==> config.mk <==
export PLATFORM = ihp-sg13g2
export DESIGN_NAME = spi_dac_sequencer_flat
export DESIGN_NICKNAME = d
export VERILOG_FILES = /design/src/rtl/spi_dac_sequencer_if.sv /design/src/rtl/spi_dac_sequencer.sv /design/src/flat_wrapper.sv
export SDC_FILE = /design/constraint.sdc
export NUM_CORES = 1
export LEC_CHECK = 0
export BUFFER_PORTS_ARGS = -buffer_cell sg13g2_buf_2
export CORE_MARGIN = 20
export CORE_UTILIZATION = 53
export CTS_CLUSTER_SIZE = 8
export DETAILED_ROUTE_END_ITERATION = 6
export PLACE_DENSITY = 0.73
export SYNTH_ARGS = -nofsm -noshare
export SYNTH_HDL_FRONTEND = slang
export SYNTH_SLANG_ARGS = --single-unit
==> constraint.sdc <==
create_clock -name clk -period 1.8 [get_ports clk]
set_input_delay 0.27 -clock clk [delete_from_list [all_inputs] [get_ports clk]]
set_output_delay 0.27 -clock clk [all_outputs]
set_load 0.005 [all_outputs]
==> src/rtl/spi_dac_sequencer_if.sv <==
// FIFO-side and DAC-side pins of spi_dac_sequencer.
// With LDAC_SYNC_EN defined the bundle also carries the ldacn strobe.
interface spi_dac_sequencer_if #(
  parameter int unsigned NCH = 2
);
  logic           fifo_empty;
  logic [7:0]     fifo_data;
  logic           fifo_rd;
  logic           SCL;
  logic           MOSI;
  logic [NCH-1:0] CSn;
  logic           busy;
  logic           frame_err;
`ifdef LDAC_SYNC_EN
  logic           ldacn;

  modport master (input fifo_empty, fifo_data,
                  output fifo_rd, SCL, MOSI, CSn, busy, frame_err, ldacn);
  modport slave  (output fifo_empty, fifo_data,
                  input fifo_rd, SCL, MOSI, CSn, busy, frame_err, ldacn);
`else
  modport master (input fifo_empty, fifo_data,
                  output fifo_rd, SCL, MOSI, CSn, busy, frame_err);
  modport slave  (output fifo_empty, fifo_data,
                  input fifo_rd, SCL, MOSI, CSn, busy, frame_err);
`endif
endinterface

==> src/rtl/spi_dac_sequencer.sv <==
// Pops header/value/delay frames from a FWFT byte FIFO, waits the delay, then shifts the
// value out as an SPI mode-0 word on one of NCH chip selects. LDAC_SYNC_EN adds an ldacn pulse.
module spi_dac_sequencer #(
  parameter int unsigned DATA_W = 16,
  parameter int unsigned CNT_W  = 16,
  parameter int unsigned NCH    = 2,
  parameter int unsigned CLKDIV = 1,
  parameter int unsigned VSHIFT = 2
) (
  input  logic                 clk,
  input  logic                 resetn,
  spi_dac_sequencer_if.master  bus
);
  localparam int unsigned PAY_B = DATA_W / 8 + CNT_W / 8;
  localparam int unsigned FRM_W = DATA_W + CNT_W;
  localparam int unsigned BC_W  = $clog2(PAY_B + 1);
  localparam int unsigned BIT_W = $clog2(DATA_W + 1);
  localparam int unsigned DIV_W = (CLKDIV > 1) ? $clog2(CLKDIV) : 1;

  typedef enum logic [2:0] {IDLE, COLLECT, WAIT, SEND, DONE, ERR, LDAC} state_t;

  state_t             r_state, w_state;
  logic [3:0]         r_ch, w_ch;
  logic [FRM_W-9:0]   r_frm, w_frm;
  logic [BC_W-1:0]    r_bcnt, w_bcnt;
  logic [CNT_W-1:0]   r_cnt, w_cnt;
  logic [DATA_W-1:0]  r_shift, w_shift;
  logic [DIV_W-1:0]   r_div, w_div;
  logic               r_scl, w_scl;
  logic [BIT_W-1:0]   r_bit, w_bit;
  logic [NCH-1:0]     r_csn, w_csn;
  logic               r_mosi, w_mosi;
  logic               r_busy, w_busy;
  logic               r_ferr, w_ferr;
  logic               w_rd;
  logic [FRM_W-1:0]   w_frm_in;
  logic [NCH-1:0]     w_sel;
`ifdef LDAC_SYNC_EN
  logic               r_hold, w_hold;
  logic               r_ldacn, w_ldacn;
`endif

  assign w_frm_in = {r_frm, bus.fifo_data};
  assign w_sel    = ~(NCH'(1) << r_ch);

  always_ff @(posedge clk or negedge resetn) begin
    if (!resetn) begin
      r_state <= IDLE;
      r_ch    <= '0;
      r_frm   <= '0;
      r_bcnt  <= '0;
      r_cnt   <= '0;
      r_shift <= '0;
      r_div   <= '0;
      r_scl   <= 1'b0;
      r_bit   <= '0;
      r_csn   <= '1;
      r_mosi  <= 1'b0;
      r_busy  <= 1'b0;
      r_ferr  <= 1'b0;
`ifdef LDAC_SYNC_EN
      r_hold  <= 1'b0;
      r_ldacn <= 1'b1;
`endif
    end else begin
      r_state <= w_state;
      r_ch    <= w_ch;
      r_frm   <= w_frm;
      r_bcnt  <= w_bcnt;
      r_cnt   <= w_cnt;
      r_shift <= w_shift;
      r_div   <= w_div;
      r_scl   <= w_scl;
      r_bit   <= w_bit;
      r_csn   <= w_csn;
      r_mosi  <= w_mosi;
      r_busy  <= w_busy;
      r_ferr  <= w_ferr;
`ifdef LDAC_SYNC_EN
      r_hold  <= w_hold;
      r_ldacn <= w_ldacn;
`endif
    end
  end

  always_comb begin
    w_state = r_state;
    w_ch    = r_ch;
    w_frm   = r_frm;
    w_bcnt  = r_bcnt;
    w_cnt   = r_cnt;
    w_shift = r_shift;
    w_div   = r_div;
    w_scl   = r_scl;
    w_bit   = r_bit;
    w_csn   = r_csn;
    w_mosi  = r_mosi;
    w_busy  = r_busy;
    w_ferr  = 1'b0;
    w_rd    = 1'b0;
`ifdef LDAC_SYNC_EN
    w_hold  = r_hold;
    w_ldacn = r_ldacn;
`endif
    case (r_state)
      IDLE: begin
        w_rd = resetn & ~bus.fifo_empty;
        if (w_rd) begin
          w_ch    = bus.fifo_data[3:0];
`ifdef LDAC_SYNC_EN
          w_hold  = bus.fifo_data[7];
`endif
          w_bcnt  = '0;
          w_busy  = 1'b1;
          w_state = COLLECT;
        end
      end
      COLLECT: begin
        w_rd = resetn & ~bus.fifo_empty;
        if (w_rd) begin
          w_frm  = w_frm_in[FRM_W-9:0];
          w_bcnt = r_bcnt + BC_W'(1);
          // Last payload byte: value and delay are complete in w_frm_in this cycle.
          if (r_bcnt == BC_W'(PAY_B - 1)) begin
            if ({1'b0, r_ch} >= 5'(NCH)) begin
              w_ferr  = 1'b1;
              w_state = ERR;
            end else begin
              w_cnt   = w_frm_in[CNT_W-1:0];
              w_shift = w_frm_in[FRM_W-1 -: DATA_W] >> VSHIFT;
              w_state = WAIT;
            end
          end
        end
      end
      WAIT: begin
        if (r_cnt == '0) begin
          w_csn   = w_sel;
          w_mosi  = r_shift[DATA_W-1];
          w_scl   = 1'b0;
          w_div   = '0;
          w_bit   = '0;
          w_state = SEND;
        end else begin
          w_cnt = r_cnt - CNT_W'(1);
        end
      end
      SEND: begin
        // Each bit is CLKDIV cycles low then CLKDIV high; data advances on the fall.
        if (r_div == DIV_W'(CLKDIV - 1)) begin
          w_div = '0;
          if (!r_scl) begin
            w_scl = 1'b1;
          end else begin
            w_scl = 1'b0;
            w_bit = r_bit + BIT_W'(1);
            if (r_bit == BIT_W'(DATA_W - 1)) begin
              w_csn   = '1;
              w_state = DONE;
            end else begin
              w_shift = {r_shift[DATA_W-2:0], 1'b0};
              w_mosi  = r_shift[DATA_W-2];
            end
          end
        end else begin
          w_div = r_div + DIV_W'(1);
        end
      end
      DONE: begin
        w_mosi = 1'b0;
`ifdef LDAC_SYNC_EN
        if (!r_hold) begin
          w_ldacn = 1'b0;
          w_div   = '0;
          w_state = LDAC;
        end else begin
          w_busy  = 1'b0;
          w_state = IDLE;
        end
`else
        w_busy  = 1'b0;
        w_state = IDLE;
`endif
      end
      ERR: begin
        w_busy  = 1'b0;
        w_state = IDLE;
      end
`ifdef LDAC_SYNC_EN
      LDAC: begin
        if (r_div == DIV_W'(CLKDIV - 1)) begin
          w_ldacn = 1'b1;
          w_busy  = 1'b0;
          w_state = IDLE;
        end else begin
          w_div = r_div + DIV_W'(1);
        end
      end
`endif
      default: w_state = IDLE;
    endcase
  end

  assign bus.fifo_rd   = w_rd;
  assign bus.SCL       = r_scl;
  assign bus.MOSI      = r_mosi;
  assign bus.CSn       = r_csn;
  assign bus.busy      = r_busy;
  assign bus.frame_err = r_ferr;
`ifdef LDAC_SYNC_EN
  assign bus.ldacn     = r_ldacn;
`endif
endmodule

==> src/flat_wrapper.sv <==
// flat-port wrapper written by rule: the top's interface ports become plain ports
module spi_dac_sequencer_flat 
#(
  parameter int unsigned DATA_W = 16,
  parameter int unsigned CNT_W  = 16,
  parameter int unsigned NCH    = 2,
  parameter int unsigned CLKDIV = 1,
  parameter int unsigned VSHIFT = 2
)
  (clk, resetn, bus_fifo_empty, bus_fifo_data, bus_fifo_rd, bus_SCL, bus_MOSI, bus_CSn, bus_busy, bus_frame_err);
  spi_dac_sequencer_if #(.NCH(NCH)) bus_i ();
  input  logic clk;
  input  logic resetn;
  input wire logic [$bits(bus_i.fifo_empty)-1:0] bus_fifo_empty;
  input wire logic [$bits(bus_i.fifo_data)-1:0] bus_fifo_data;
  output wire logic [$bits(bus_i.fifo_rd)-1:0] bus_fifo_rd;
  output wire logic [$bits(bus_i.SCL)-1:0] bus_SCL;
  output wire logic [$bits(bus_i.MOSI)-1:0] bus_MOSI;
  output wire logic [$bits(bus_i.CSn)-1:0] bus_CSn;
  output wire logic [$bits(bus_i.busy)-1:0] bus_busy;
  output wire logic [$bits(bus_i.frame_err)-1:0] bus_frame_err;
  assign bus_i.fifo_empty = bus_fifo_empty;
  assign bus_i.fifo_data = bus_fifo_data;
  assign bus_fifo_rd = bus_i.fifo_rd;
  assign bus_SCL = bus_i.SCL;
  assign bus_MOSI = bus_i.MOSI;
  assign bus_CSn = bus_i.CSn;
  assign bus_busy = bus_i.busy;
  assign bus_frame_err = bus_i.frame_err;
  spi_dac_sequencer #(.DATA_W(DATA_W), .CNT_W(CNT_W), .NCH(NCH), .CLKDIV(CLKDIV), .VSHIFT(VSHIFT)) u_core (.clk(clk), .resetn(resetn), .bus(bus_i));
endmodule
==> results of run 1 <==
==> final cells by class <==
class	instances	area (um2)	share of cell area, %
clock inverter	3	16.3	0.212
clock buffer	17	392	5.10
timing repair buffer	55	435	5.66
sequential	77	3770	49.1
multi-input combinational	259	3000	39.0
inverter	13	70.8	0.920
==> through the flow <==
step	std cells	instance area, um2	setup WS (ns)	hold slack (ns)
global placement	404	7280	0.336	0.277
floorplan	368	7070	0.611	0.260
finish	424	7690	0.258	0.144
CTS	424	7690	0.258	0.132
detailed placement	404	7280	0.281	0.296
global route	424	7690	0.175	0.117
==> cell families after synthesis <==
group,synth area share [%]
XOR/XNOR,0.205
multiplexers,14.9
buffers and inverters,4.16
flip-flops,53.4
AO/OA/AOI/OAI,9.26
AND/OR/NAND/NOR,18.1
==> cell usage in the layout (no fill, tap or decap), types with 4 or more instances in the layout <==
| master | n |
|---|---|
| dfrbpq_1 | 77 |
| mux2_1 | 58 |
| buf_1 | 35 |
| nor2_1 | 26 |
| a21oi_1 | 23 |
| o21ai_1 | 22 |
| nand3_1 | 22 |
| nand2_1 | 20 |
| buf_2 | 20 |
| inv_1 | 16 |
| buf_8 | 16 |
| nor3_1 | 11 |
| nand4_1 | 11 |
| a21o_1 | 8 |
| a22oi_1 | 8 |
| or2_1 | 5 |
| nor4_1 | 5 |
| and2_1 | 5 |
| nor2b_1 | 5 |
| a221oi_1 | 4 |
==> registers in the layout (all words and copies together), names as in the netlist <==
| name | flops |
|---|---|
| u_core.r_state | 3 |
| u_core.r_shift | 16 |
| u_core.r_frm | 24 |
| u_core.bus.MOSI | 1 |
| u_core.bus.CSn | 2 |
| u_core.r_bcnt | 3 |
| u_core.bus.SCL | 1 |
| u_core.bus.busy | 1 |
| u_core.r_ch | 4 |
| u_core.r_cnt | 16 |
| u_core.bus.frame_err | 1 |
| u_core.r_bit | 5 |
==> worst max path at each step <==
stage	startpoint	end	slack, ns	cells after the start
finish	u_core.r_state[0]	bus_fifo_rd	0.26	6
floorplan	bus_fifo_empty	u_core.r_cnt[10]	0.61	7
detailed placement	resetn	u_core.r_frm[18]	0.28	6
global route	u_core.r_state[0]	bus_fifo_rd	0.17	6
CTS	u_core.r_state[0]	bus_fifo_rd	0.26	6
global placement	resetn	u_core.r_frm[16]	0.34	6
==> worst max-delay path, stage by stage, from the launching register on <==
cell and delay, ns:
dfrbpq_1 0.18, buf_1 0.17, nand2b_2 0.13, nor3_1 0.19, nor2_1 0.13, inv_1 0.05, buf_2 0.08
==> routing by layer <==
| layer | global-route usage (%) | share of wire [%] | vias to the layer above |
|---|---|---|---|
| Metal5 | 0 | 0 | - |
| Metal1 | - | - | 1500 |
| Metal4 | 0 | 1.7 | 0 |
| Metal3 | 10.5 | 45 | 44 |
| Metal2 | 16.1 | 53 | 1305 |
==> power by group through the flow <==
stage / Sequential, mW / Combinational, mW / Clock, mW
global route: 3.55 / 1.21 / 1.19
detailed placement: 3.52 / 1.08 / 0
floorplan: 3.39 / 0.885 / 0
finish: 3.49 / 1.09 / 1.10
CTS: 3.50 / 1.09 / 1.12
global placement: 3.50 / 1.06 / 0
==> PnR_summary.wiki, run 1 <==
{| class="wikitable"
! Metric !! Value
|-
| Status || finished, violations left
|-
| Failing checks || fanout limit
|-
| Iteration-0 DRC Markers || between 100 and 150
|-
| Synth top cells by count || 77 x dfrbpq_1, 58 x mux2_1, 26 x nor2_1
|-
| Detail Route Antenna Nets || 0
|-
| Num CTS Buffers || 17
|-
| Worst Clk Skew || roughly 0.0034 ns
|-
| Slew @ Worst Pin || around 0.34 ns
|-
| TritonCTS clock tree || done
|-
| Post-synth top flop || dfrbpq_1
|-
| Endpoint kind of the worst setup timing path || output pin
|-
| Drt total wl || roughly 11,000 um
|-
| Clock share of power || between 10% and 20%
|-
| HPWL after detailed placement || around 8400 um
|-
| Startpoint type of the worst setup path || flop
|-
| Worst rel slew slack || a little under nine tenths
|-
| Type of the worst min-delay path || in -> reg
|-
| Wl on Metal2 || between 5000 and 6000 um
|-
| Largest net degree at the start of global routing || 17
|-
| Growth of design area from synthesis to finish || 8.78%
|-
| Most common cell in the synthesized netlist || dfrbpq_1
|-
| Depth of the most critical reg-to-reg path || 6
|-
| Final-report max-slew violation count || 0
|-
| Logic gate share of total power || a little under a fifth
|-
| Fillcell total || between 600 and 700
|-
| Hold depth || 2
|-
| H-tree lvl count || 4
|-
| Max-capacitance violation count || 0
|-
| Final hold violation count || 0
|-
| Die extent in x || 155 um
|-
| DIE HEIGHT || between 150 and 200 um
|-
| Count of vias placed by the detailed router || between 2,000 and 3,000
|-
| Unrepaired setup endpoints after global routing || false
|-
| Number of buffers inserted to repair setup after CTS || 0
|-
| Die outline area || ~24,000 um2
|-
| # hold bufs at CTS || 0
|-
| Wire length of the first global-routing pass || 17,700 um
|-
| Crit Path Category || reg -> out
|-
| Root buffer cell || buf_4
|-
| Endpoint required time on the critical path || about 1.5 ns
|-
| Net switching share of the total power || between 20 and 25%
|-
| Aggregate negative setup slack || 0 ns
|-
| Metal4 WL || between 150 and 200 um
|-
| Total DRC errors in the routed layout || 0
|-
| Antenna violations before repair || 0
|-
| Floorplan core area || between 10,000 and 15,000 um2
|-
| Number of global-route vias before repair || ~2,800
|-
| Top cells by area in the synthesized netlist || dfrbpq_1 53%, mux2_1 15%, a21oi_1 3.0%, nand3_1 2.8%, o21ai_1 2.8%
|-
| Sequential element share of the synthesized area || approximately 53%
|-
| Endpoint with the worst hold slack || u_core.r_frm[7]
|-
| Placer Congestion || a little under 0.5
|-
| Post-synthesis cell type count || 33
|-
| Cts repair resizes || 0
|-
| Post-route minimum period || 1.54 ns
|-
| CTS clock-pin slew for the worst setup and hold paths || ~0.030 ns
|-
| Start of the worst register-to-register path || u_core.r_cnt[10]
|-
| Reg-to-Reg End || u_core.r_cnt[12]
|-
| Clock latency on the worst-skew pair || ~0.33 ns
|-
| Peak clock frequency supported by timing || about 0.65 GHz
|-
| Ports placed on the boundary || 18
|-
| Core occupancy in the finished layout || between 60% and 70%
|-
| Fraction of final layout cells sized beyond drive strength 1 || approximately 11%
|-
| Final #Nets || between 400 and 500
|-
| Period Utilization, post-route || 85.7%
|-
| R2R Setup Slk || between 0.3 and 0.4 ns
|-
| Post-synth design cell area || 7070 um2
|-
| Leakage || between 300 and 400 nW
|-
| Mean instance size in the synthesized netlist || ~19 um2
|-
| Max-fanout violation count || 1
|-
| Gr usage total || 6.49%
|-
| Placement row count || 29
|-
| Maximum clock insertion buffer count || 2
|-
| Pwr Density || 739 nW/um2
|-
| Yosys top cell by area || dfrbpq_1
|-
| Average detailed-routed wire length per instance || between 20 and 30 um
|-
| Clock sink count || between 70 and 80
|-
| First-pass DRT Iterations || 4
|-
| Internal power summed over all cells || between 4 and 5 mW
|-
| Power spent charging and discharging nets || 1.26 mW
|-
| Final setup violating endpoints || 0
|-
| Sequential fraction of design power || about three fifths
|-
| Number of diodes added for antenna fixing || 0
|-
| Critical path data arrival time || 1.27 ns
|-
| Gr ovfl total || 0
|-
| Share of Yosys cell area claimed by the top area cell type || 53.4%
|-
| Net count after synthesis || ~380
|-
| Biggest fanout along the worst timing path || 8
|-
| Post-detailed-route via-to-cell ratio || around 6.7
|-
| Ys Warns || 1
|-
| Metal3 Routed Length || 4980 um
|-
| Tapcells inserted || 0
|-
| Register bit total from synthesis || 77
|-
| Peak VDD IR || ~9.3 mV
|-
| HP Start || bus_fifo_data[7]
|-
| Starting density of the core || a little under three fifths
|-
| Gate Count Post-Synth || approximately 370
|-
| Design Power || about 5.7 mW
|-
| IO buf count || 17
|}
No activity file was read; power rests on OpenSTA's default activity.
==> inputs of run 2 (changes only) <==
--- a/config.mk
+++ b/config.mk
@@ -6,7 +6,6 @@
 export NUM_CORES = 1
 export LEC_CHECK = 0
 export BUFFER_PORTS_ARGS = -buffer_cell sg13g2_buf_2
-export CORE_MARGIN = 20
 export CORE_UTILIZATION = 53
 export CTS_CLUSTER_SIZE = 8
 export DETAILED_ROUTE_END_ITERATION = 6
==> run 2 against run 1 <==
Against the previous run: the flow still finishes with violations (fanout limit); clock skew increased by 0.0012 ns; first-iteration DRC count increased by 13%; die area decreased by 6.3%; combinational power about the same; fmax increased by 4.6%.
==> PnR_summary.wiki, run 2 (synthesized netlist as in run 1, its figures left out) <==
{| class="wikitable"
! Metric !! Value
|-
| Startpoint type of the worst setup path || flop (unchanged)
|-
| Worst Clk Skew || 0.00453 ns (was 0.00335 ns)
|-
| Total DRC errors in the routed layout || 0 (unchanged)
|-
| Peak clock frequency supported by timing || 0.679 GHz (was 0.649 GHz)
|-
| Antenna violations before repair || 0 (unchanged)
|-
| Num CTS Buffers || 17 (unchanged)
|-
| Maximum clock insertion buffer count || 2 (unchanged)
|-
| Register with the highest flop count || u_core.r_frm (unchanged)
|-
| Tapcells inserted || 0 (unchanged)
|-
| Post-detailed-route via-to-cell ratio || 6.76 (was 6.72)
|-
| Unrepaired setup endpoints after global routing || false (unchanged)
|-
| Final Hold Slack || 0.136 ns (was 0.144 ns)
|-
| Final hold violation count || 0 (unchanged)
|-
| Worst slack after detailed placement || 0.261 ns (was 0.281 ns)
|-
| Crit Path Category || reg -> reg (was reg -> out)
|-
| Final-report max-slew violation count || 0 (unchanged)
|-
| Highest-count cells in the layout ignoring fill and taps || 77 x dfrbpq_1, 58 x mux2_1, 31 x buf_1 (was 77 x dfrbpq_1, 58 x mux2_1, 35 x buf_1)
|-
| CTS clock-pin slew for the worst setup and hold paths || 0.03 ns (about the same)
|-
| DIE HEIGHT || 150 um (was 155 um)
|-
| Commonest non-fill, non-tap cell in the layout || dfrbpq_1 (unchanged)
|-
| Biggest fanout along the worst timing path || 8 (unchanged)
|-
| Metal3 Routed Length || 5170 um (was 4980 um)
|-
| Critical path data arrival time || 1.68 ns (was 1.27 ns)
|-
| Clock sink count || 77 (unchanged)
|-
| Status || finished, violations left (unchanged)
|-
| H-tree lvl count || 4 (unchanged)
|-
| Number of global-route vias before repair || 2,977 (was 2,832)
|-
| Chain of cells forming the critical path || nor2_1 > and2_1 > buf_2 > o21ai_1 > nand3_1 > buf_1 > a22oi_1 (was buf_1 > nand2b_2 > nor3_1 > nor2_1 > inv_1 > buf_2)
|-
| Floorplan core area || 13,100 um2 (was 12,600 um2)
|-
| TritonCTS clock tree || done (unchanged)
|-
| Average detailed-routed wire length per instance || 26.4 um (was 26.0 um)
|-
| Type of the worst min-delay path || in -> reg (unchanged)
|-
| Fillcell total || 655 (was 638)
|-
| Library cell contributing the largest single delay on the critical path || dfrbpq_1 (was nor3_1)
|-
| Failing checks || fanout limit (unchanged)
|-
| # hold bufs at CTS || 0 (unchanged)
|-
| Period Utilization, post-route || 81.9% (was 85.7%)
|-
| Cts repair resizes || 0 (unchanged)
|-
| Fraction of final layout cells sized beyond drive strength 1 || 11.4% (was 10.8%)
|-
| Placer Congestion || 0.487 (was 0.486)
|-
| Wl on Metal2 || 5750 um (was 5870 um)
|-
| Leakage || 384 nW (was 354 nW)
|-
| Ports placed on the boundary || 18 (unchanged)
|-
| Flip-flop count of the largest register after layout || 24 (unchanged)
|-
| Design Power || 5.68 mW (about the same)
|-
| Final setup violating endpoints || 0 (unchanged)
|-
| Number of diodes added for antenna fixing || 0 (unchanged)
|-
| Root buffer cell || buf_4 (unchanged)
|-
| Largest registers ranked by flip-flop count || u_core.r_frm (24), u_core.r_cnt (16), u_core.r_shift (16) (unchanged)
|-
| Max-fanout violation count || 1 (unchanged)
|-
| Endpoint kind of the worst setup timing path || flop (was output pin)
|-
| Largest net degree at the start of global routing || 17 (unchanged)
|-
| Gr ovfl total || 0 (unchanged)
|-
| Drt total wl || 11,100 um (was 11,000 um)
|-
| Aggregate negative setup slack || 0 ns (unchanged)
|-
| First-pass DRT Iterations || 6 (was 4)
|-
| Number of buffers inserted to repair setup after CTS || 0 (unchanged)
|-
| Post-route minimum period || 1.47 ns (was 1.54 ns)
|-
| Count of vias placed by the detailed router || 2,854 (was 2,849)
|-
| IO buf count || 17 (unchanged)
|-
| Max-capacitance violation count || 0 (unchanged)
|-
| Worst rel slew slack || 85.4% (was 86.3%)
|-
| Starting density of the core || 54.1% (was 56.0%)
|-
| Metal4 WL || 197 um (was 184 um)
|-
| HPWL after detailed placement || 8300 um (was 8440 um)
|-
| Growth of design area from synthesis to finish || 8.63% (was 8.78%)
|-
| Detail Route Antenna Nets || 0 (unchanged)
|-
| Clock latency on the worst-skew pair || 0.34 ns (was 0.33 ns)
|-
| Fin worst setup slack || 0.326 ns (was 0.258 ns)
|-
| Die outline area || 22,600 um2 (was 24,200 um2)
|-
| Slew @ Worst Pin || 0.367 ns (was 0.342 ns)
|-
| Peak VDD IR || 8.10 mV (was 9.25 mV)
|-
| Pwr Density || 740 nW/um2 (was 739 nW/um2)
|-
| Final #Nets || 432 (was 434)
|-
| Wire length of the first global-routing pass || 18,100 um (was 17,700 um)
|-
| Worst path max stage delay || 0.25 ns (was 0.19 ns)
|-
| Placement row count || 30 (was 29)
|-
| Die extent in x || 150 um (was 155 um)
|-
| Endpoint required time on the critical path || 2.01 ns (was 1.53 ns)
|-
| Gr usage total || 7.11% (was 6.49%)
|-
| Iteration-0 DRC Markers || 145 (was 128)
|}
==> run 2: cell count changes in the layout (fill, tap and decap cells not counted) <==
cell   change
buf_1      -4
buf_2      +2
==> run 2: metal layers <==
| metal | vias up | global-route usage, % | share of wire, % |
|---|---|---|---|
| Metal5 | - | 0 | 0 |
| Metal4 | 0 | 0 | 1.8 |
| Metal2 | 1304 | 17.3 | 52 |
| Metal3 | 50 | 11.8 | 47 |
| Metal1 | 1500 | - | - |
==> run 2: final timing paths <==
| kind | depth (start not counted) | end | start | slack (ns) |
|---|---|---|---|---|
| setup / recovery | 7 | u_core.r_cnt[9] | u_core.r_state[0] | 0.33 |
| hold / removal | 2 | u_core.r_frm[6] | bus_fifo_data[6] | 0.14 |
| setup reg to reg | 7 | u_core.r_cnt[9] | u_core.r_state[0] | 0.33 |
| hold reg to reg | 2 | u_core.r_bcnt[2] | u_core.r_bcnt[2] | 0.30 |
| max in group asynchronous | 5 | u_core.r_frm[14] | resetn | 0.64 |
| min in group asynchronous | 1 | u_core.r_bcnt[1] | resetn | 0.16 |
==> run 2: power by group <==
group,internal (mW),total [mW],switching (mW)
Sequential,3.16,3.49,0.335
Clock,0.675,1.12,0.441
Combinational,0.594,1.07,0.477
Total,4.42,5.68,1.25
==> run 2: final cells by class <==
type / instances / area (um2) / area share (%)
Clock buffer: 17 / 392 / 5.11
Sequential cell: 77 / 3770 / 49.1
Multi-Input combinational cell: 259 / 3000 / 39.1
Inverter: 13 / 70.8 / 0.922
Clock inverter: 3 / 16.3 / 0.213
Timing Repair Buffer: 53 / 425 / 5.53
==> run 2: metrics by stage <==
step                      util [%]  area [um2]  instances
after floorplan                  -        7070        368
after global placement        55.6        7270        402
after detailed placement      55.6        7270        402
after CTS                     58.8        7680        422
after global routing          58.8        7680        422
final                         58.8        7680        422
==> run 2: worst max-delay path, delay by kind of cell (launching register included) <==
family / cells / cell delay [ns]
flip-flops: 1 / 0.25
buffers and inverters: 2 / 0.35
AO/OA/AOI/OAI: 2 / 0.21
AND/OR/NAND/NOR: 3 / 0.53
==> inputs of run 3 (changes only) <==
--- a/config.mk
+++ b/config.mk
@@ -9,7 +9,7 @@
 export CORE_UTILIZATION = 53
 export CTS_CLUSTER_SIZE = 8
 export DETAILED_ROUTE_END_ITERATION = 6
-export PLACE_DENSITY = 0.73
+export PLACE_DENSITY = 0.76
 export SYNTH_ARGS = -nofsm -noshare
 export SYNTH_HDL_FRONTEND = slang
 export SYNTH_SLANG_ARGS = --single-unit
==> constraint.sdc (replaced) <==
create_clock -name clk -period 1.3 [get_ports clk]
set_input_delay 0.195 -clock clk [delete_from_list [all_inputs] [get_ports clk]]
set_output_delay 0.195 -clock clk [all_outputs]
set_load 0.005 [all_outputs]
==> run 3 against run 2 <==
Against the previous run: the flow still finishes with violations (fanout limit); clock skew about the same; count of clock-buffer cells in the layout unchanged; routed wire length increased by 3.2%; core utilization increased by 3.4 points; critical path depth decreased by 1; first-iteration DRC count increased by 54%; register-to-register slack got worse by 0.27 ns; cell count increased by 11%; sequential cell count unchanged; global-route usage increased by 0.15 points; critical path type is now reg -> out; largest cell class unchanged; highest routed layer unchanged.
==> PnR_summary.wiki, run 3 (synthesized netlist as in run 1, its figures left out) <==
{| class="wikitable"
! Metric !! Value
|-
| Status || finished, violations left (unchanged)
|-
| Failing checks || fanout limit (unchanged)
|-
| Drt total wl || 11,500 um (was 11,100 um)
|-
| Final setup violating endpoints || 0 (unchanged)
|-
| Worst rel slew slack || 84.6% (was 85.4%)
|-
| Startpoint type of the worst setup path || flop (unchanged)
|-
| Tapcells inserted || 0 (unchanged)
|-
| Gr ovfl total || 0 (unchanged)
|-
| Register with the highest flop count || u_core.r_frm (unchanged)
|-
| Die outline area || 22,600 um2 (unchanged)
|-
| Die extent in x || 150 um (unchanged)
|-
| Critical path data arrival time || 1.07 ns (was 1.68 ns)
|-
| Design Power || 8.05 mW (was 5.68 mW)
|-
| Starting density of the core || 54.1% (unchanged)
|-
| CTS clock-pin slew for the worst setup and hold paths || 0.03 ns (about the same)
|-
| Library cell contributing the largest single delay on the critical path || dfrbpq_2 (was dfrbpq_1)
|-
| IO buf count || 17 (unchanged)
|-
| Post-route minimum period || ~1.3 ns
|-
| Growth of design area from synthesis to finish || 14.9% (was 8.63%)
|-
| Post-detailed-route via-to-cell ratio || 6.47 (was 6.76)
|-
| Floorplan core area || 13,100 um2 (unchanged)
|-
| Ports placed on the boundary || 18 (unchanged)
|-
| Flip-flop count of the largest register after layout || 24 (unchanged)
|-
| Pwr Density || 992 nW/um2 (was 740 nW/um2)
|-
| Leakage || 358 nW (was 384 nW)
|-
| Largest net degree at the start of global routing || 17 (unchanged)
|-
| Peak clock frequency supported by timing || 0.789 GHz
|-
| Finished Cell Area || 8120 um2 (was 7680 um2)
|-
| Unrepaired setup endpoints after global routing || true (was false)
|-
| Slew @ Worst Pin || 0.386 ns (was 0.367 ns)
|-
| Clock latency on the worst-skew pair || 0.34 ns (about the same)
|-
| Total cell area at the placement stage || 7550 um2 (was 7270 um2)
|-
| Total DRC errors in the routed layout || 0 (unchanged)
|-
| First-pass DRT Iterations || 4 (was 6)
|-
| Average detailed-routed wire length per instance || 24.6 um (was 26.4 um)
|-
| Worst path max stage delay || 0.19 ns (was 0.25 ns)
|-
| Max-capacitance violation count || 0 (unchanged)
|-
| Fraction of final layout cells sized beyond drive strength 1 || 13.7% (was 11.4%)
|-
| Root buffer cell || buf_4 (unchanged)
|-
| Clock sink count || 77 (unchanged)
|-
| HPWL after detailed placement || 8710 um (was 8300 um)
|-
| Placement row count || 30 (unchanged)
|-
| Final #Nets || 477 (was 432)
|-
| TritonCTS clock tree || done (unchanged)
|-
| Final Hold Slack || 0.0588 ns (was 0.136 ns)
|-
| Final hold violation count || 0 (unchanged)
|-
| Commonest non-fill, non-tap cell in the layout || dfrbpq_1 (unchanged)
|-
| Worst Clk Skew || 0.00477 ns (was 0.00453 ns)
|-
| Count of vias placed by the detailed router || 3,021 (was 2,854)
|-
| Wire length of the first global-routing pass || 18,500 um (was 18,100 um)
|-
| Aggregate negative setup slack || 0 ns (unchanged)
|-
| Placer Congestion || 0.470 (was 0.487)
|-
| Period Utilization, post-route || between 90 and 100%
|-
| Number of global-route vias before repair || 3,064 (was 2,977)
|-
| DIE HEIGHT || 150 um (unchanged)
|-
| Iteration-0 DRC Markers || 224 (was 145)
|-
| Fillcell total || 662 (was 655)
|-
| H-tree lvl count || 4 (unchanged)
|-
| Maximum clock insertion buffer count || 2 (unchanged)
|-
| Endpoint required time on the critical path || 1.11 ns (was 2.01 ns)
|-
| Biggest fanout along the worst timing path || 4 (was 8)
|-
| Num CTS Buffers || 17 (unchanged)
|-
| Final-report max-slew violation count || 0 (unchanged)
|-
| Gr usage total || 7.26% (was 7.11%)
|-
| Crit Path Category || reg -> out (was reg -> reg)
|-
| Chain of cells forming the critical path || nand2b_2 > buf_8 > nor3_2 > nor2_2 > inv_2 > buf_2 (was nor2_1 > and2_1 > buf_2 > o21ai_1 > nand3_1 > buf_1 > a22oi_1)
|-
| Largest registers ranked by flip-flop count || u_core.r_frm (24), u_core.r_cnt (16), u_core.r_shift (16) (unchanged)
|-
| Type of the worst min-delay path || in -> reg (unchanged)
|-
| Antenna violations before repair || 0 (unchanged)
|-
| Peak VDD IR || 7.93 mV (was 8.10 mV)
|-
| Highest-count cells in the layout ignoring fill and taps || 76 x dfrbpq_1, 67 x buf_1, 58 x mux2_1 (was 77 x dfrbpq_1, 58 x mux2_1, 31 x buf_1)
|-
| Detail Route Antenna Nets || 0 (unchanged)
|-
| Max-fanout violation count || 1 (unchanged)
|-
| Number of diodes added for antenna fixing || 0 (unchanged)
|-
| Endpoint kind of the worst setup timing path || output pin (was flop)
|}
[run 3: layout make-up]
type                       instances  area [um2]  area share (%)
sequential                        77        3770            46.5
clock inverter                     3        16.3           0.201
inverter                          13        72.6           0.894
clock buffer                      17         392            4.83
multi-input combinational        259        3020            37.3
timing repair buffer              98         838            10.3
[run 3: final timing paths]
| check | end | depth (start not counted) | slack, ns | startpoint |
|---|---|---|---|---|
| max in group asynchronous | u_core.r_frm[21] | 5 | 0.37 | resetn |
| hold / removal | u_core.r_frm[5] | 2 | 0.06 | bus_fifo_data[5] |
| setup reg to reg | u_core.r_bcnt[0] | 11 | 0.06 | u_core.r_state[2] |
| hold reg to reg | u_core.r_shift[15] | 2 | 0.28 | u_core.r_shift[15] |
| setup / recovery | bus_fifo_rd | 6 | 0.03 | u_core.r_state[2] |
| min in group asynchronous | u_core.r_ch[2] | 2 | 0.17 | resetn |
[run 3: worst max-delay path: cells and delay by family (launching register included)]
family | cells | cell delay (ns)
AND/OR/NAND/NOR | 3 | 0.36
flip-flops | 1 | 0.19
buffers and inverters | 3 | 0.20
[run 3: per-stage QoR]
stage          util, %  cells  setup WS [ns]
3_3_place_gp      57.8    432         0.0257
3_5_place_dp      57.8    432       -0.00207
5_1_grt           62.1    467        -0.0505
2_1_floorplan        -    368          0.186
4_1_cts           61.1    452        -0.0239
6_report          62.1    467         0.0332
[run 3: timing repair]
action | 4_1_cts | 5_1_grt
gates resized for setup | 3 | 9
gates cloned | 0 | 0
hold buffers | 0 | 0
setup endpoints to repair | 5 | 13
setup buffers | 1 | 15
pin swaps | 1 | 5
[run 3: where the power goes]
part	total, mW	internal (mW)	switching, mW
clock network	1.52	0.934	0.590
logic	1.71	0.964	0.748
registers	4.82	4.37	0.447
[run 3: metal layers]
metal | up-vias | GRT usage [%] | wire length [um]
Metal2 | 1369 | 18.5 | 6140
Metal4 | 0 | 0 | 315
Metal1 | 1584 | - | -
Metal5 | - | 0 | 0
Metal3 | 68 | 11.4 | 5030
